$ cat src/rtl/line_clear_ctrl.sv
// Row-clear sequencer: finds the top-most full row, issues one shift per full row,
// waits for the board ack, re-scans, and reports the number of lines cleared.
//
// state    | meaning
// ---------+--------------------------------------------------------------
// S_IDLE   | waiting for start
// S_SCAN   | pick top-most full row or finish
// S_WAIT   | shift_req held, waiting for shift_done or timeout
// S_SETTLE | let rowfull reflect the applied shift before re-scanning
// S_DONE   | one-cycle done pulse, lines_cleared published
module line_clear_ctrl #(
  parameter int ROWS        = 23,
  parameter int MAX_CLEAR   = 4,
  parameter int SETTLE_CYC  = 1,
  parameter int ACK_TIMEOUT = 255
) (
  input  logic            clk,
  input  logic            rst,
  input  logic            start,
  input  logic [ROWS-1:0] rowfull,
  output logic            shift_req,
  output logic [ROWS-1:0] shift_mask,
  input  logic            shift_done,
  output logic            busy,
  output logic            done,
  output logic [2:0]      lines_cleared,
  output logic [15:0]     total_lines,
  output logic            err
);

  localparam int IW = (ROWS > 1) ? $clog2(ROWS) : 1;
  localparam int TW = $clog2(ACK_TIMEOUT + 1);
  localparam int SW = (SETTLE_CYC > 1) ? $clog2(SETTLE_CYC) : 1;
  localparam logic [2:0]    MAX_C       = 3'(MAX_CLEAR);
  localparam logic [TW-1:0] TMO_LAST    = TW'(ACK_TIMEOUT - 1);
  localparam logic [SW-1:0] SETTLE_LAST = SW'((SETTLE_CYC > 0) ? SETTLE_CYC - 1 : 0);

  typedef enum logic [2:0] {S_IDLE, S_SCAN, S_WAIT, S_SETTLE, S_DONE} state_t;

  state_t          state;
  logic [2:0]      count;
  logic [TW-1:0]   tmo_cnt;
  logic [SW-1:0]   settle_cnt;
  logic            row_found;
  logic [IW-1:0]   top_idx;
  logic [ROWS-1:0] scan_mask;

  // Lowest index wins: scan from the bottom so the last hit is the top-most row.
  always_comb begin
    row_found = 1'b0;
    top_idx   = '0;
    for (int i = ROWS - 1; i >= 0; i--) begin
      if (rowfull[i]) begin
        row_found = 1'b1;
        top_idx   = IW'(i);
      end
    end
  end

  always_comb begin
    scan_mask = '0;
    for (int i = 0; i < ROWS; i++) begin
      scan_mask[i] = (IW'(i) <= top_idx);
    end
  end

  always_ff @(posedge clk or posedge rst) begin
    if (rst) begin
      state         <= S_IDLE;
      count         <= '0;
      tmo_cnt       <= '0;
      settle_cnt    <= '0;
      shift_req     <= 1'b0;
      shift_mask    <= '0;
      busy          <= 1'b0;
      done          <= 1'b0;
      lines_cleared <= '0;
      total_lines   <= '0;
      err           <= 1'b0;
    end else begin
      done <= 1'b0;
      case (state)
        S_IDLE: begin
          if (start) begin
            state <= S_SCAN;
            busy  <= 1'b1;
            count <= '0;
            err   <= 1'b0;
          end
        end
        S_SCAN: begin
          if (row_found && (count < MAX_C)) begin
            shift_mask <= scan_mask;
            shift_req  <= 1'b1;
            tmo_cnt    <= '0;
            state      <= S_WAIT;
          end else begin
            done          <= 1'b1;
            lines_cleared <= count;
            state         <= S_DONE;
          end
        end
        S_WAIT: begin
          // Ack has priority over a timeout landing on the same edge.
          if (shift_done) begin
            shift_req  <= 1'b0;
            count      <= count + 3'd1;
            settle_cnt <= '0;
            if (total_lines != 16'hFFFF) total_lines <= total_lines + 16'd1;
            state <= (SETTLE_CYC == 0) ? S_SCAN : S_SETTLE;
          end else if (tmo_cnt == TMO_LAST) begin
            shift_req     <= 1'b0;
            err           <= 1'b1;
            done          <= 1'b1;
            lines_cleared <= count;
            state         <= S_DONE;
          end else begin
            tmo_cnt <= tmo_cnt + TW'(1);
          end
        end
        S_SETTLE: begin
          if (settle_cnt == SETTLE_LAST) state <= S_SCAN;
          else settle_cnt <= settle_cnt + SW'(1);
        end
        S_DONE: begin
          busy  <= 1'b0;
          state <= S_IDLE;
        end
        default: state <= S_IDLE;
      endcase
    end
  end

endmodule

$ cat config.mk
export PLATFORM = ihp-sg13g2
export DESIGN_NAME = line_clear_ctrl
export DESIGN_NICKNAME = d
export VERILOG_FILES = /design/src/rtl/line_clear_ctrl.sv
export SDC_FILE = /design/constraint.sdc
export NUM_CORES = 1
export LEC_CHECK = 0
export BUFFER_PORTS_ARGS = -buffer_cell sg13g2_buf_2
export CORE_ASPECT_RATIO = 0.75
export CORE_MARGIN = 20
export CORE_UTILIZATION = 50
export DETAILED_ROUTE_END_ITERATION = 12
export PLACE_DENSITY = 0.85
export SYNTH_ARGS = -nofsm -noshare
export SYNTH_HDL_FRONTEND = slang
export SYNTH_SLANG_ARGS = --single-unit
$ cat constraint.sdc
create_clock -name clk -period 1.9 [get_ports clk]
set_input_delay 0.38 -clock clk [delete_from_list [all_inputs] [get_ports clk]]
set_output_delay 0.38 -clock clk [all_outputs]
set_load 0.01 [all_outputs]
# After elaboration in Yosys (flattened, before gate mapping)

Index checks and enable logic that the tools add are counted.

Logic and storage cells: 149
Input port bits: 27
Register bits after elaboration: 61

Magnitude comparators: 23
Reduce and logical (&&, ||, !) cells: 16
Muxes and demuxes: 80
Add/subtract/negate cells: 4
Equality and inequality tests: 15

Operators with widths:

| operator                                                                         | number |
|---|---|
| 5-bit two-way mux                                                                | 23 |
| 4-bit by 5-bit less-or-equal comparator with 1-bit output (first input constant) | 8 |
| 5-bit less-or-equal comparator (first input constant)                            | 7 |
| 1-bit two-way mux                                                                | 35 |
| 3-bit two-way mux                                                                | 10 |
| 8-bit two-way mux                                                                | 3 |
| 3-bit by 5-bit less-or-equal comparator with 1-bit output (first input constant) | 4 |
| 16-bit by 1-bit adder with 16-bit output (second input constant)                 | 1 |
| 16-bit inequality test (second input constant)                                   | 1 |
| 2-bit inequality test (second input constant)                                    | 8 |
| 8-bit case mux with 2 select lines                                               | 1 |
| 3-bit case mux with 2 select lines                                               | 2 |
| 3-bit case mux with 4 select lines                                               | 1 |
| 3-bit AND reduction                                                              | 4 |
| 4-bit AND reduction                                                              | 3 |
| 2-bit by 5-bit less-or-equal comparator with 1-bit output (first input constant) | 2 |
| 1-bit case mux with 2 select lines                                               | 5 |
| 8-bit by 1-bit adder with 8-bit output (second input constant)                   | 1 |
| 8-bit equality test (second input constant)                                      | 1 |
| 2-bit nonzero test                                                               | 4 |
| 3-bit by 2-bit equality test with 1-bit output (second input constant)           | 2 |
| 2-bit AND reduction                                                              | 3 |
| 1-bit by 5-bit less-or-equal comparator with 1-bit output (first input constant) | 1 |
| 3-bit by 1-bit adder with 3-bit output (second input constant)                   | 1 |
| other kinds (7)                                                                  | 7 |

# Depth between registers and ports, before layout

Gate-level depths: netlist (run 1).

Word-level depth: 26
Depth in mapped cells: 7

# Worst setup path before layout (run 1)

No wires, ideal clock.

Path type: input-to-reg
Start: input port rowfull[11]
End: register lines_cleared[2]
Slack: 0.269 ns
Cell stages on the path: 6
Setup time: 0.122 ns
Path buffers: 0
Arrival time: 1.509 ns
Cells stage by stage: nor4_2 > nand4_1 > nor2_2 > o21ai_1 > a221oi_1 > mux2_1

Longest elaborated chain between the ends: 15

RTL lines:

| item                                   | line | text |
|---|---|---|
| start: declaration                     | 20   | `input logic [ROWS-1:0] rowfull,` |
| 1-bit two-way mux (12 in series)       | 53   | `if (rowfull[i]) begin` |
| 1-bit logical AND                      | 92   | `if (row_found && (count < MAX_C)) begin` |
| 2-bit inequality test (no source line) | n/a  |  |
| 4-bit AND reduction (no source line)   | n/a  |  |
| end signal: assignment                 | 99   | `lines_cleared <= count;` |
| end signal: assignment                 | 115  | `lines_cleared <= count;` |
| end: declaration                       | 26   | `output logic [2:0] lines_cleared,` |

No other way between the ends.
A chain may end at the register's enable or synchronous reset.

# Worst setup path in the final report (run 1)

Start: input port rowfull[19]
End: register lines_cleared[0]

Longest elaborated chain between the ends: 23

RTL lines:

| item                                   | line |
|---|---|
| 1-bit two-way mux (20 in series)       | 53 |
| 1-bit logical AND                      | 92 |
| 2-bit inequality test (no source line) | n/a |
| 4-bit AND reduction (no source line)   | n/a |

No other way between the ends.

==> qor.yml, run 1 <==
sta:
  fmax_mhz: 641.7
  finalMaxSlewViolations: 0
  setup_violations: 0
  slew_headroom_pct: 85.82
  min_period_ps: 1558
  fanout_violations: 1
  fin_hold_ws_ps: 268.1
  worstMarginPinSlew_ps: 355.4
  setup_tns_ps: 0
  rsz0062_at_grt: "false"
  fin_worst_skew_ps: 2.249
  hold_violations: 0
  timing.final.crit_share_pct: 82.02
route:
  vias: 2619
  metal2_length_microns: 6138
  route.metal4.wl_microns: 174
  final_antenna_net_count: 0
  drc: 0
  dr.pass1.iters: 4
  route.metal3.wl_microns: 4752
  vias_per_cell: 6.251
  first_iter_violations: 200
  wl_per_cell_microns: 26.41
  wl_microns: 11070
layout:
  area_growth_pct: 21.79
  antennaDiodeCount: 0
  stdcell_count: 419
  final_nets: 444
  drive_above_1_share_pct: 22.67
min_path:
  hp-class: "input pin to register"
  hold_depth: 3
  min_from: "start"
cts:
  clock_sinks: 60
  cts_setup_buffers: 0
  postCtsHoldBufs: 0
  clk_pin_slew_ps: 30
  cts_made_buffers: 17
  cts_root_buffer: "buf_4"
  cts_tree: "built"
  clk_path_buf_depth: 2
  cts_htree_levels: 4
  cts-resized-gates: 0
  clk_latency_ps: 330
logic_synthesis:
  ys_seq_area_share_pct: 54.66
  syn-num-nets: 339
  synth_warnings: 1
  synth_largest_area_cell: "dfrbpq_1"
  ys_ff_latch: 60
  netlist-cell-type-count: 28
  yosys-top-cells-area: "dfrbpq_1 55%, o21ai_1 4.4%, nor2_1 3.9%, xnor2_1 3.5%, inv_1 2.8%"
  post-synth-top-area-fraction_pct: 54.66
  syn_area_per_cell_sq_um: 17.24
  syn-instance-count: 312
  synth_area_sq_mm: 0.005378
grt:
  grt_pass1_vias: 2716
  grt_max_degree: 17
  use_metal2_pct: 19.00
  antenna_found_initial: 0
  grt_most_used_layer: "Metal2"
  overflow: 0
  metal3_usage_pct: 11.30
  grt_usage_pct: 7.347
  grt_use_metal4_pct: 0
  grt_pass1_wl_microns: 17470
setup_path:
  r2r-start: "tmo_cnt[4]"
  cp_top_family: "simple AND/OR/NAND/NOR gates"
  worstRegToRegCells: 6
  cp-end-kind: "register"
  cp.required_ps: 2110
  startpoint: "rowfull[19]"
  critPathKind: "input pin to register"
  critPathMaxFanout: 4
  cp.arrival_ps: 1770
  slowest_stage: "a221oi_1"
  max_stage_delay_ps: 330
  cp-start-kind: "input pin"
  path_buf_inv: 1
  crit_chain: "buf_2, nor4_1, nand4_1, nor2_2, o21ai_1, a221oi_1, mux2_1"
  cp.depth: 7
power_and_ir_drop:
  power.share.sequential_pct: 57.4
  p_sw_share_pct: 22.22
  p_comb_share_pct: 16.3
  power_switching_uw: 830.3
  p_leak_uw: 0.2794
  internal_power_uw: 2906
  ir_drop_mv: 4.511
  p_total_uw: 3737
  powerDensity_mw_per_mm2: 570.5
  clkPwrFrac_pct: 26.3
place:
  gp_congestion: 0.5056
  port_buffers: 72
  hpwlAfterDp_microns: 8600
  dp.cells: 398
outcome:
  violations: "max-fanout violations"
  outcome: "finished with violations"
die:
  rows: 23
  fp.dieH_microns: 129.8
  core_area_sq_mm: 0.01039
  initial_core_util_pct: 51.75
  io_pins: 73
  die_area_sq_mm: 0.02074
  taps: 0
  die_width_microns: 159.8
job:
  drv_cap: 0
[layout make-up]
cell class	instances	area [sq um]
clock buffers	17	391.9
clock inverters	4	21.77
fillers	527	3841
inverters	28	152.4
multi-input cells	218	2243
flip-flops and latches	60	2939
repair buffers	92	802.0
[worst min-delay path: cells and delay by family]
kind | cells | cell delay, ps
AOI/OAI and AO/OA | 1 | 60
buffers and inverters | 1 | 70
and+or+nand+nor | 1 | 50
[Yosys cell counts]
cell,number
dfrbpq_1,60
nor2_1,29
inv_1,28
o21ai_1,26
nand2_1,21
a21oi_1,16
xnor2_1,13
nand4_1,12
nand3_1,11
nor4_1,9
xor2_1,9
a22oi_1,8
and2_1,8
and3_1,8
nand2b_1,8
a21o_1,6
a221oi_1,6
buf_1,6
nor3_1,6
or2_1,5
and4_1,4
mux2_1,4
nor2_2,2
nor2b_1,2
nor4_2,2
nand3b_1,1
or3_1,1
or4_1,1
[layer usage]
metal   vias to the layer above  share of wire (%)
Metal5                        -                  0
Metal4                        0                1.6
Metal3                       37                 43
Metal2                     1224                 55
Metal1                     1358                  -
[stage by stage]
stage / util, % / cell area, sq um / setup slack (ps)
floorplan: - / 5378 / 259.5
global placement: 59.05 / 6136 / 119.9
detailed placement: 59.05 / 6136 / 18.87
CTS: 63.03 / 6550 / 352.4
global route: 63.03 / 6550 / 163.7
finish: 63.03 / 6550 / 341.6
[path summary, 6_finish.rpt]
kind                               endpoint  slack [ps]
setup reg to reg           lines_cleared[0]         410
hold / removal                         busy         270
hold reg to reg              shift_mask[22]         280
max in group asynchronous    total_lines[8]        1020
setup / recovery           lines_cleared[0]         340
min in group asynchronous    shift_mask[16]         410
[logic make-up after synthesis]
| kind of cell | Yosys count | share of synthesized area (%) |
|---|---|---|
| flops | 60 | 54.66 |
| simple gates | 130 | 22.67 |
| compound gates | 62 | 11.74 |
| mux | 4 | 1.350 |
| xor+xnor | 22 | 5.938 |
| buf+inv | 34 | 3.644 |
[registers in the layout (all words and copies together), names as in the netlist]
signal	flops
shift_req	1
count	3
total_lines	16
shift_mask	23
tmo_cnt	8
done	1
busy	1
lines_cleared	3
err	1
state	3
[power groups by stage]
stage / combinational, uW / sequential [uW] / clock (uW)
floorplan: 309 / 2160 / 0
global placement: 579 / 2150 / 0
detailed placement: 598 / 2160 / 0
CTS: 612 / 2140 / 997
global route: 666 / 2160 / 1050
finish: 607 / 2150 / 984
[placed cells by master, fill, tap and decap left out, types with 11 or more instances in the layout]
cell and instances:
a21oi_1 16, buf_1 18, buf_2 74, buf_8 16
dfrbpq_1 60, inv_1 32, nand2_1 21, nand3_1 11
nand4_1 12, nor2_1 29, o21ai_1 26, xnor2_1 13
Note: power is estimated with default switching activity, not from simulation.
==> run 2, diff against run 1 <==
CORE_UTILIZATION = 49   (was 50)
PLACE_DENSITY = 0.87   (was 0.85)
clock period = 1.41 ns   (was 1.9 ns; I/O delays follow)
==> run 2 against run 1 <==
- the flow still finishes with violations (max-fanout violations)
- clock skew rose by 1.8 ps
- setup slack got worse by 260 ps
- via count rose by 6.0%
- critical path type is now register to register
==> qor.yml, run 2 (synthesized netlist as in run 1, its figures left out) <==
die:
  die_width_microns: 161.0  # was 159.8 microns
  io_pins: 73  # unchanged
  initial_core_util_pct: 51.34  # was 51.75%
  die_area_sq_mm: 0.02104  # was 0.02074 sq mm
  rows: 23  # unchanged
  taps: 0  # unchanged
  core_area_sq_mm: 0.01047  # was 0.01039 sq mm
  fp.dieH_microns: 130.7  # was 129.8 microns
route:
  wl_microns: 11910  # was 11070 microns
  first_iter_violations: 210  # was 200
  final_antenna_net_count: 0  # unchanged
  drc: 0  # unchanged
  vias: 2776  # was 2619
  wl_per_cell_microns: 25.49  # was 26.41 microns
  dr.pass1.iters: 4  # unchanged
  vias_per_cell: 5.944  # was 6.251
power_and_ir_drop:
  ir_drop_mv: 9.023  # was 4.511 mV
  p_leak_uw: 0.2684  # was 0.2794 uW
  powerDensity_mw_per_mm2: 738.6  # was 570.5 mW/mm^2
setup_path:
  critPathKind: "register to register"  # was input pin to register
  slowest_stage: "dfrbpq_1"  # was a221oi_1
  path_buf_inv: 1  # unchanged
  cp-end-kind: "register"  # unchanged
  crit_chain: "and2_1, nand4_1, nor3_1, nor2_1, a221oi_1, buf_2, mux2_1"  # was buf_2, nor4_1, nand4_1, nor2_2, o21ai_1, a221oi_1, mux2_1
  cp.required_ps: 1610  # was 2110 ps
  cp-start-kind: "register"  # was input pin
  max_stage_delay_ps: 220  # was 330 ps
  cp.arrival_ps: 1530  # was 1770 ps
  critPathMaxFanout: 4  # unchanged
  cp_top_family: "simple AND/OR/NAND/NOR gates"  # unchanged
grt:
  use_metal2_pct: 19.88  # was 19.00%
  antenna_found_initial: 0  # unchanged
  metal3_usage_pct: 12.42  # was 11.30%
  grt_most_used_layer: "Metal2"  # unchanged
  grt_max_degree: 17  # unchanged
  grt_pass1_wl_microns: 19150  # was 17470 microns
  overflow: 0  # unchanged
  grt_pass1_vias: 2940  # was 2716
  grt_usage_pct: 7.888  # was 7.347%
  grt_use_metal4_pct: 0.1500  # was 0%
place:
  port_buffers: 72  # unchanged
  hpwlAfterDp_microns: 9472  # was 8600 microns
  pre_cts_slack_ps: -138.3  # was 18.87 ps
  gp_congestion: 0.5171  # was 0.5056
sta:
  worstMarginPinSlew_ps: 239.7  # was 355.4 ps
  setup_violations: 0  # unchanged
  final.setup.worst_slack_ps: 85.93  # was 341.6 ps
  slew_headroom_pct: 90.44  # was 85.82%
  finalMaxSlewViolations: 0  # unchanged
  fanout_violations: 1  # unchanged
  rsz0062_at_grt: "false"  # unchanged
  fmax_mhz: 755.2
  min_period_ps: 1324
  hold_violations: 0  # unchanged
  fin_worst_skew_ps: 4.068  # was 2.249 ps
  timing.final.crit_share_pct: 93.91
cts:
  cts_htree_levels: 4  # unchanged
  postCtsHoldBufs: 0  # unchanged
  cts_tree: "built"  # unchanged
  clock_sinks: 60  # unchanged
  clk_latency_ps: 320  # was 330 ps
  cts_root_buffer: "buf_4"  # unchanged
  clk_path_buf_depth: 2  # unchanged
  clk_pin_slew_ps: 30  # about the same
  cts_made_buffers: 17  # unchanged
layout:
  layout_commonest_cell: "buf_2"  # unchanged
  drive_above_1_share_pct: 23.13  # was 22.67%
  final_nets: 492  # was 444
  largest_register: "shift_mask"  # unchanged
  area_growth_pct: 29.28  # was 21.79%
  antennaDiodeCount: 0  # unchanged
  layout_common_cells: "81 x buf_2, 60 x dfrbpq_1, 56 x buf_1"  # was 74 x buf_2, 60 x dfrbpq_1, 32 x inv_1
  nFillCells: 483  # was 527
  largest_register_ffs: 23  # unchanged
  utilization_pct: 66.38  # was 63.03%
  reg_top3: "shift_mask: 23 flops, total_lines: 16 flops, tmo_cnt: 8 flops"  # unchanged
min_path:
  hp-class: "input pin to register"  # unchanged
outcome:
  outcome: "finished with violations"  # unchanged
  violations: "max-fanout violations"  # unchanged
job:
  drv_cap: 0  # unchanged
[run 2: changes by cell type in the layout (fill, tap and decap cells not counted)]
cell | previous run | this run
nor3_2 | 0 | 1
inv_2 | 0 | 1
buf_4 | 1 | 4
nor4_1 | 9 | 8
buf_2 | 74 | 81
inv_1 | 32 | 31
buf_1 | 18 | 56
nor4_2 | 2 | 3
nor3_1 | 6 | 5
[run 2: layout make-up]
class                   instances  area (sq um)  share of cell area (%)
multi-input cells             218          2261                   32.52
repair buffers                140          1185                   17.04
clock buffers                  17         391.9                   5.637
clock inverters                 4         21.77                  0.3132
flip-flops and latches         60          2939                   42.28
inverters                      28         154.2                   2.218
[run 2: worst min-delay path, delay by kind of cell]
| kind | cells | cell delay (ps) |
|---|---|---|
| compound gates | 1 | 50 |
| buf+inv | 1 | 70 |
| simple gates | 1 | 50 |
[run 2: timing repair]
action                                  CTS  global route
resized for setup                         0             3
hold endpoints to repair                  0             0
endpoints found under the setup margin    0             9
setup buffers                             0             0
[run 2: metrics by stage]
stage	setup TNS, ps	hold WS (ps)	cell area (sq um)	total power (uW)	std cells
final	0	166.5	6953	5135	467
after global routing	0	165.6	6953	5347	467
after CTS	0	161.9	6933	5147	467
after detailed placement	-2234	279.1	6519	3792	446
after global placement	-604.1	272.1	6519	3740	446
after floorplan	-368.3	287.6	5380	3324	312
[run 2: power breakdown]
group | total [uW] | internal [uW] | switching, uW
logic | 937 | 398 | 539
registers | 2860 | 2710 | 145
clock network | 1340 | 860 | 480
[run 2: final timing paths]
check / startpoint / endpoint / slack (ps) / cells after the start
worst max-delay path: tmo_cnt[4] / lines_cleared[1] / 90 / 7
max in group asynchronous: rst / shift_mask[5] / 750 / 4
worst min-delay path: start / busy / 170 / 3
min in group asynchronous: rst / lines_cleared[2] / 220 / 2
worst max register to register: tmo_cnt[4] / lines_cleared[1] / 90 / 7
worst min register to register: shift_mask[11] / shift_mask[11] / 290 / 2
[run 2: routing by layer]
metal	vias to the layer above	routed length, microns
Metal1	1450	-
Metal5	-	0
Metal3	87	5090
Metal4	0	441
Metal2	1239	6374
==> run 3, diff against run 2 <==
CORE_UTILIZATION = 40   (was 49)
PLACE_DENSITY = 0.74   (was 0.87)
==> run 3 against run 2 <==
- the run still ends with max-fanout violations unresolved
- first-iteration DRC count down 33%
- count of clock-buffer cells in the layout stayed put
- highest routed layer unchanged
- cell count grew 0.86%
==> qor.yml, run 3 (synthesized netlist as in run 1, its figures left out) <==
route:
  route.metal4.wl_microns: 70  # was 441 microns
  final_antenna_net_count: 0  # unchanged
  first_iter_violations: 140  # was 210
  wl_microns: 11450  # was 11910 microns
  drc: 0  # unchanged
  metal2_length_microns: 6164  # was 6374 microns
  vias: 2682  # was 2776
  vias_per_cell: 5.694  # was 5.944
  route.metal3.wl_microns: 5219  # was 5090 microns
  dr.pass1.iters: 4  # unchanged
  wl_per_cell_microns: 24.32  # was 25.49 microns
layout:
  layout_common_cells: "82 x buf_2, 62 x buf_1, 60 x dfrbpq_1"  # was 81 x buf_2, 60 x dfrbpq_1, 56 x buf_1
  largest_register: "shift_mask"  # unchanged
  final_cell_area_sq_mm: 0.006947  # was 0.006953 sq mm
  reg_top3: "shift_mask: 23 flops, total_lines: 16 flops, tmo_cnt: 8 flops"  # unchanged
  utilization_pct: 55.09  # was 66.38%
  regArea_sq_mm: 0.002939  # unchanged
  stdcell_count: 471  # was 467
  multi_input_area_sq_mm: 0.002246  # was 0.002261 sq mm
  area_growth_pct: 29.18  # was 29.28%
  layout_commonest_cell: "buf_2"  # unchanged
  drive_above_1_share_pct: 22.29  # was 23.13%
  antennaDiodeCount: 0  # unchanged
  largest_register_ffs: 23  # unchanged
  nFillCells: 715  # was 483
  final_nets: 496  # was 492
place:
  hpwlAfterDp_microns: 9292  # was 9472 microns
  port_buffers: 72  # unchanged
  dp.cells: 450  # was 446
  gp_congestion: 0.5305  # was 0.5171
  place_area_sq_mm: 0.006530  # was 0.006519 sq mm
setup_path:
  critPathKind: "register to register"  # unchanged
  r2r-start: "state[0]"  # was tmo_cnt[4]
  ff2ff_setup_slack_ps: 100  # was 90 ps
  critPathMaxFanout: 7  # was 4
  cp.arrival_ps: 1520  # was 1530 ps
  slowest_stage: "nor4_1"  # was dfrbpq_1
  crit_chain: "inv_1, nor4_1, buf_1, o21ai_1, buf_2, buf_2, a21oi_1, o21ai_1"  # was and2_1, nand4_1, nor3_1, nor2_1, a221oi_1, buf_2, mux2_1
  path_buf_inv: 4  # was 1
  cp_top_family: "buffers and inverters"  # was simple AND/OR/NAND/NOR gates
  max_stage_delay_ps: 270  # was 220 ps
  worstRegToRegCells: 8  # was 7
  reg2reg_to: "shift_mask[19]"  # was lines_cleared[1]
  cp.required_ps: 1620  # was 1610 ps
  cp-end-kind: "register"  # unchanged
  cp-start-kind: "register"  # unchanged
power_and_ir_drop:
  internal_power_uw: 3972  # was 3971 uW
  p_comb_share_pct: 17.9  # was 18.2%
  powerDensity_mw_per_mm2: 735.0  # was 738.6 mW/mm^2
  p_sw_share_pct: 22.20  # was 22.66%
  clkPwrFrac_pct: 26.3  # was 26.1%
  ir_drop_mv: 6.755  # was 9.023 mV
  p_leak_uw: 0.3904  # was 0.2684 uW
  power_switching_uw: 1133  # was 1164 uW
  power.share.sequential_pct: 55.8  # was 55.7%
sta:
  timing.final.crit_share_pct: 92.76  # was 93.91%
  fanout_violations: 1  # unchanged
  fin_worst_skew_ps: 7.079  # was 4.068 ps
  min_period_ps: 1308  # was 1324 ps
  setup_violations: 0  # unchanged
  rsz0062_at_grt: "false"  # unchanged
  finalMaxSlewViolations: 0  # unchanged
  fin_hold_ws_ps: 163.1  # was 166.5 ps
  worstMarginPinSlew_ps: 314.2  # was 239.7 ps
  hold_violations: 0  # unchanged
  setup_tns_ps: 0  # unchanged
  slew_headroom_pct: 87.47  # was 90.44%
  fmax_mhz: 764.6  # was 755.2 MHz
grt:
  overflow: 0  # unchanged
  grt_pass1_vias: 2821  # was 2940
  antenna_found_initial: 0  # unchanged
  grt_pass1_wl_microns: 17980  # was 19150 microns
  grt_max_degree: 17  # unchanged
  grt_usage_pct: 6.496  # was 7.888%
cts:
  cts_made_buffers: 17  # unchanged
  cts_tree: "built"  # unchanged
  clk_pin_slew_ps: 30  # about the same
  clk_latency_ps: 330  # was 320 ps
  clock_sinks: 60  # unchanged
  cts_htree_levels: 4  # unchanged
  postCtsHoldBufs: 0  # unchanged
  clk_path_buf_depth: 2  # unchanged
  cts_root_buffer: "buf_4"  # unchanged
outcome:
  violations: "max-fanout violations"  # unchanged
  outcome: "finished with violations"  # unchanged
min_path:
  hold_depth: 3  # unchanged
  min_from: "start"  # unchanged
  hold_end: "busy"  # unchanged
  hp-class: "input pin to register"  # unchanged
die:
  die_area_sq_mm: 0.02442  # was 0.02104 sq mm
  io_pins: 73  # unchanged
  fp.dieH_microns: 140.4  # was 130.7 microns
  die_width_microns: 173.9  # was 161.0 microns
  core_area_sq_mm: 0.01261  # was 0.01047 sq mm
  initial_core_util_pct: 42.65  # was 51.34%
  rows: 25  # was 23
  taps: 0  # unchanged
job:
  drv_cap: 0  # unchanged
run 3: worst min-delay path, delay by kind of cell:
family	cells	cell delay [ps]
buffers and inverters	1	70
AOI/OAI and AO/OA	1	50
and+or+nand+nor	1	50
run 3: worst max-delay path by stage:
| stage | start | depth (start not counted) | slack, ps | to |
|---|---|---|---|---|
| 3_5_place_dp | rowfull[19] | 8 | -130 | lines_cleared[0] |
| 4_1_cts | state[0] | 6 | 60 | shift_mask[10] |
| 5_1_grt | state[1] | 6 | 2 | tmo_cnt[5] |
| 6_report | state[0] | 8 | 100 | shift_mask[19] |
| 2_1_floorplan | rowfull[11] | 6 | -120 | lines_cleared[2] |
| 3_3_place_gp | rowfull[19] | 8 | -130 | lines_cleared[0] |
run 3: per-stage QoR:
step	total power [uW]	setup WS (ps)
4_1_cts	5134	63.34
5_1_grt	5312	2.278
2_1_floorplan	3324	-122.8
3_5_place_dp	3785	-125.4
6_report	5106	102.1
3_3_place_gp	3758	-133.4
run 3: layer usage:
layer | up-vias | share of wire [%] | GRT usage [%]
Metal2 | 1206 | 54 | 15.99
Metal5 | - | 0 | 0
Metal1 | 1461 | - | -
Metal4 | 0 | 0.61 | 0
Metal3 | 15 | 46 | 10.65
run 3: repair_timing:
action,in CTS,in global routing
setup buffers,0,0
setup endpoints to repair,0,10
resized for setup,0,1
run 3: cell type report:
| cell class | count | share of cell area [%] |
|---|---|---|
| Sequential cell | 60 | 42.31 |
| Timing Repair Buffer | 144 | 17.18 |
| Inverter | 28 | 2.220 |
| Clock inverter | 4 | 0.3134 |
| Multi-Input combinational cell | 218 | 32.33 |
| Clock buffer | 17 | 5.641 |
run 3: power groups by stage:
stage / sequential (uW) / clock (uW) / combinational, uW
5_1_grt: 2870 / 1420 / 1010
3_5_place_dp: 2870 / 0 / 915
4_1_cts: 2850 / 1360 / 918
6_report: 2850 / 1340 / 913
2_1_floorplan: 2910 / 0 / 417
3_3_place_gp: 2870 / 0 / 893
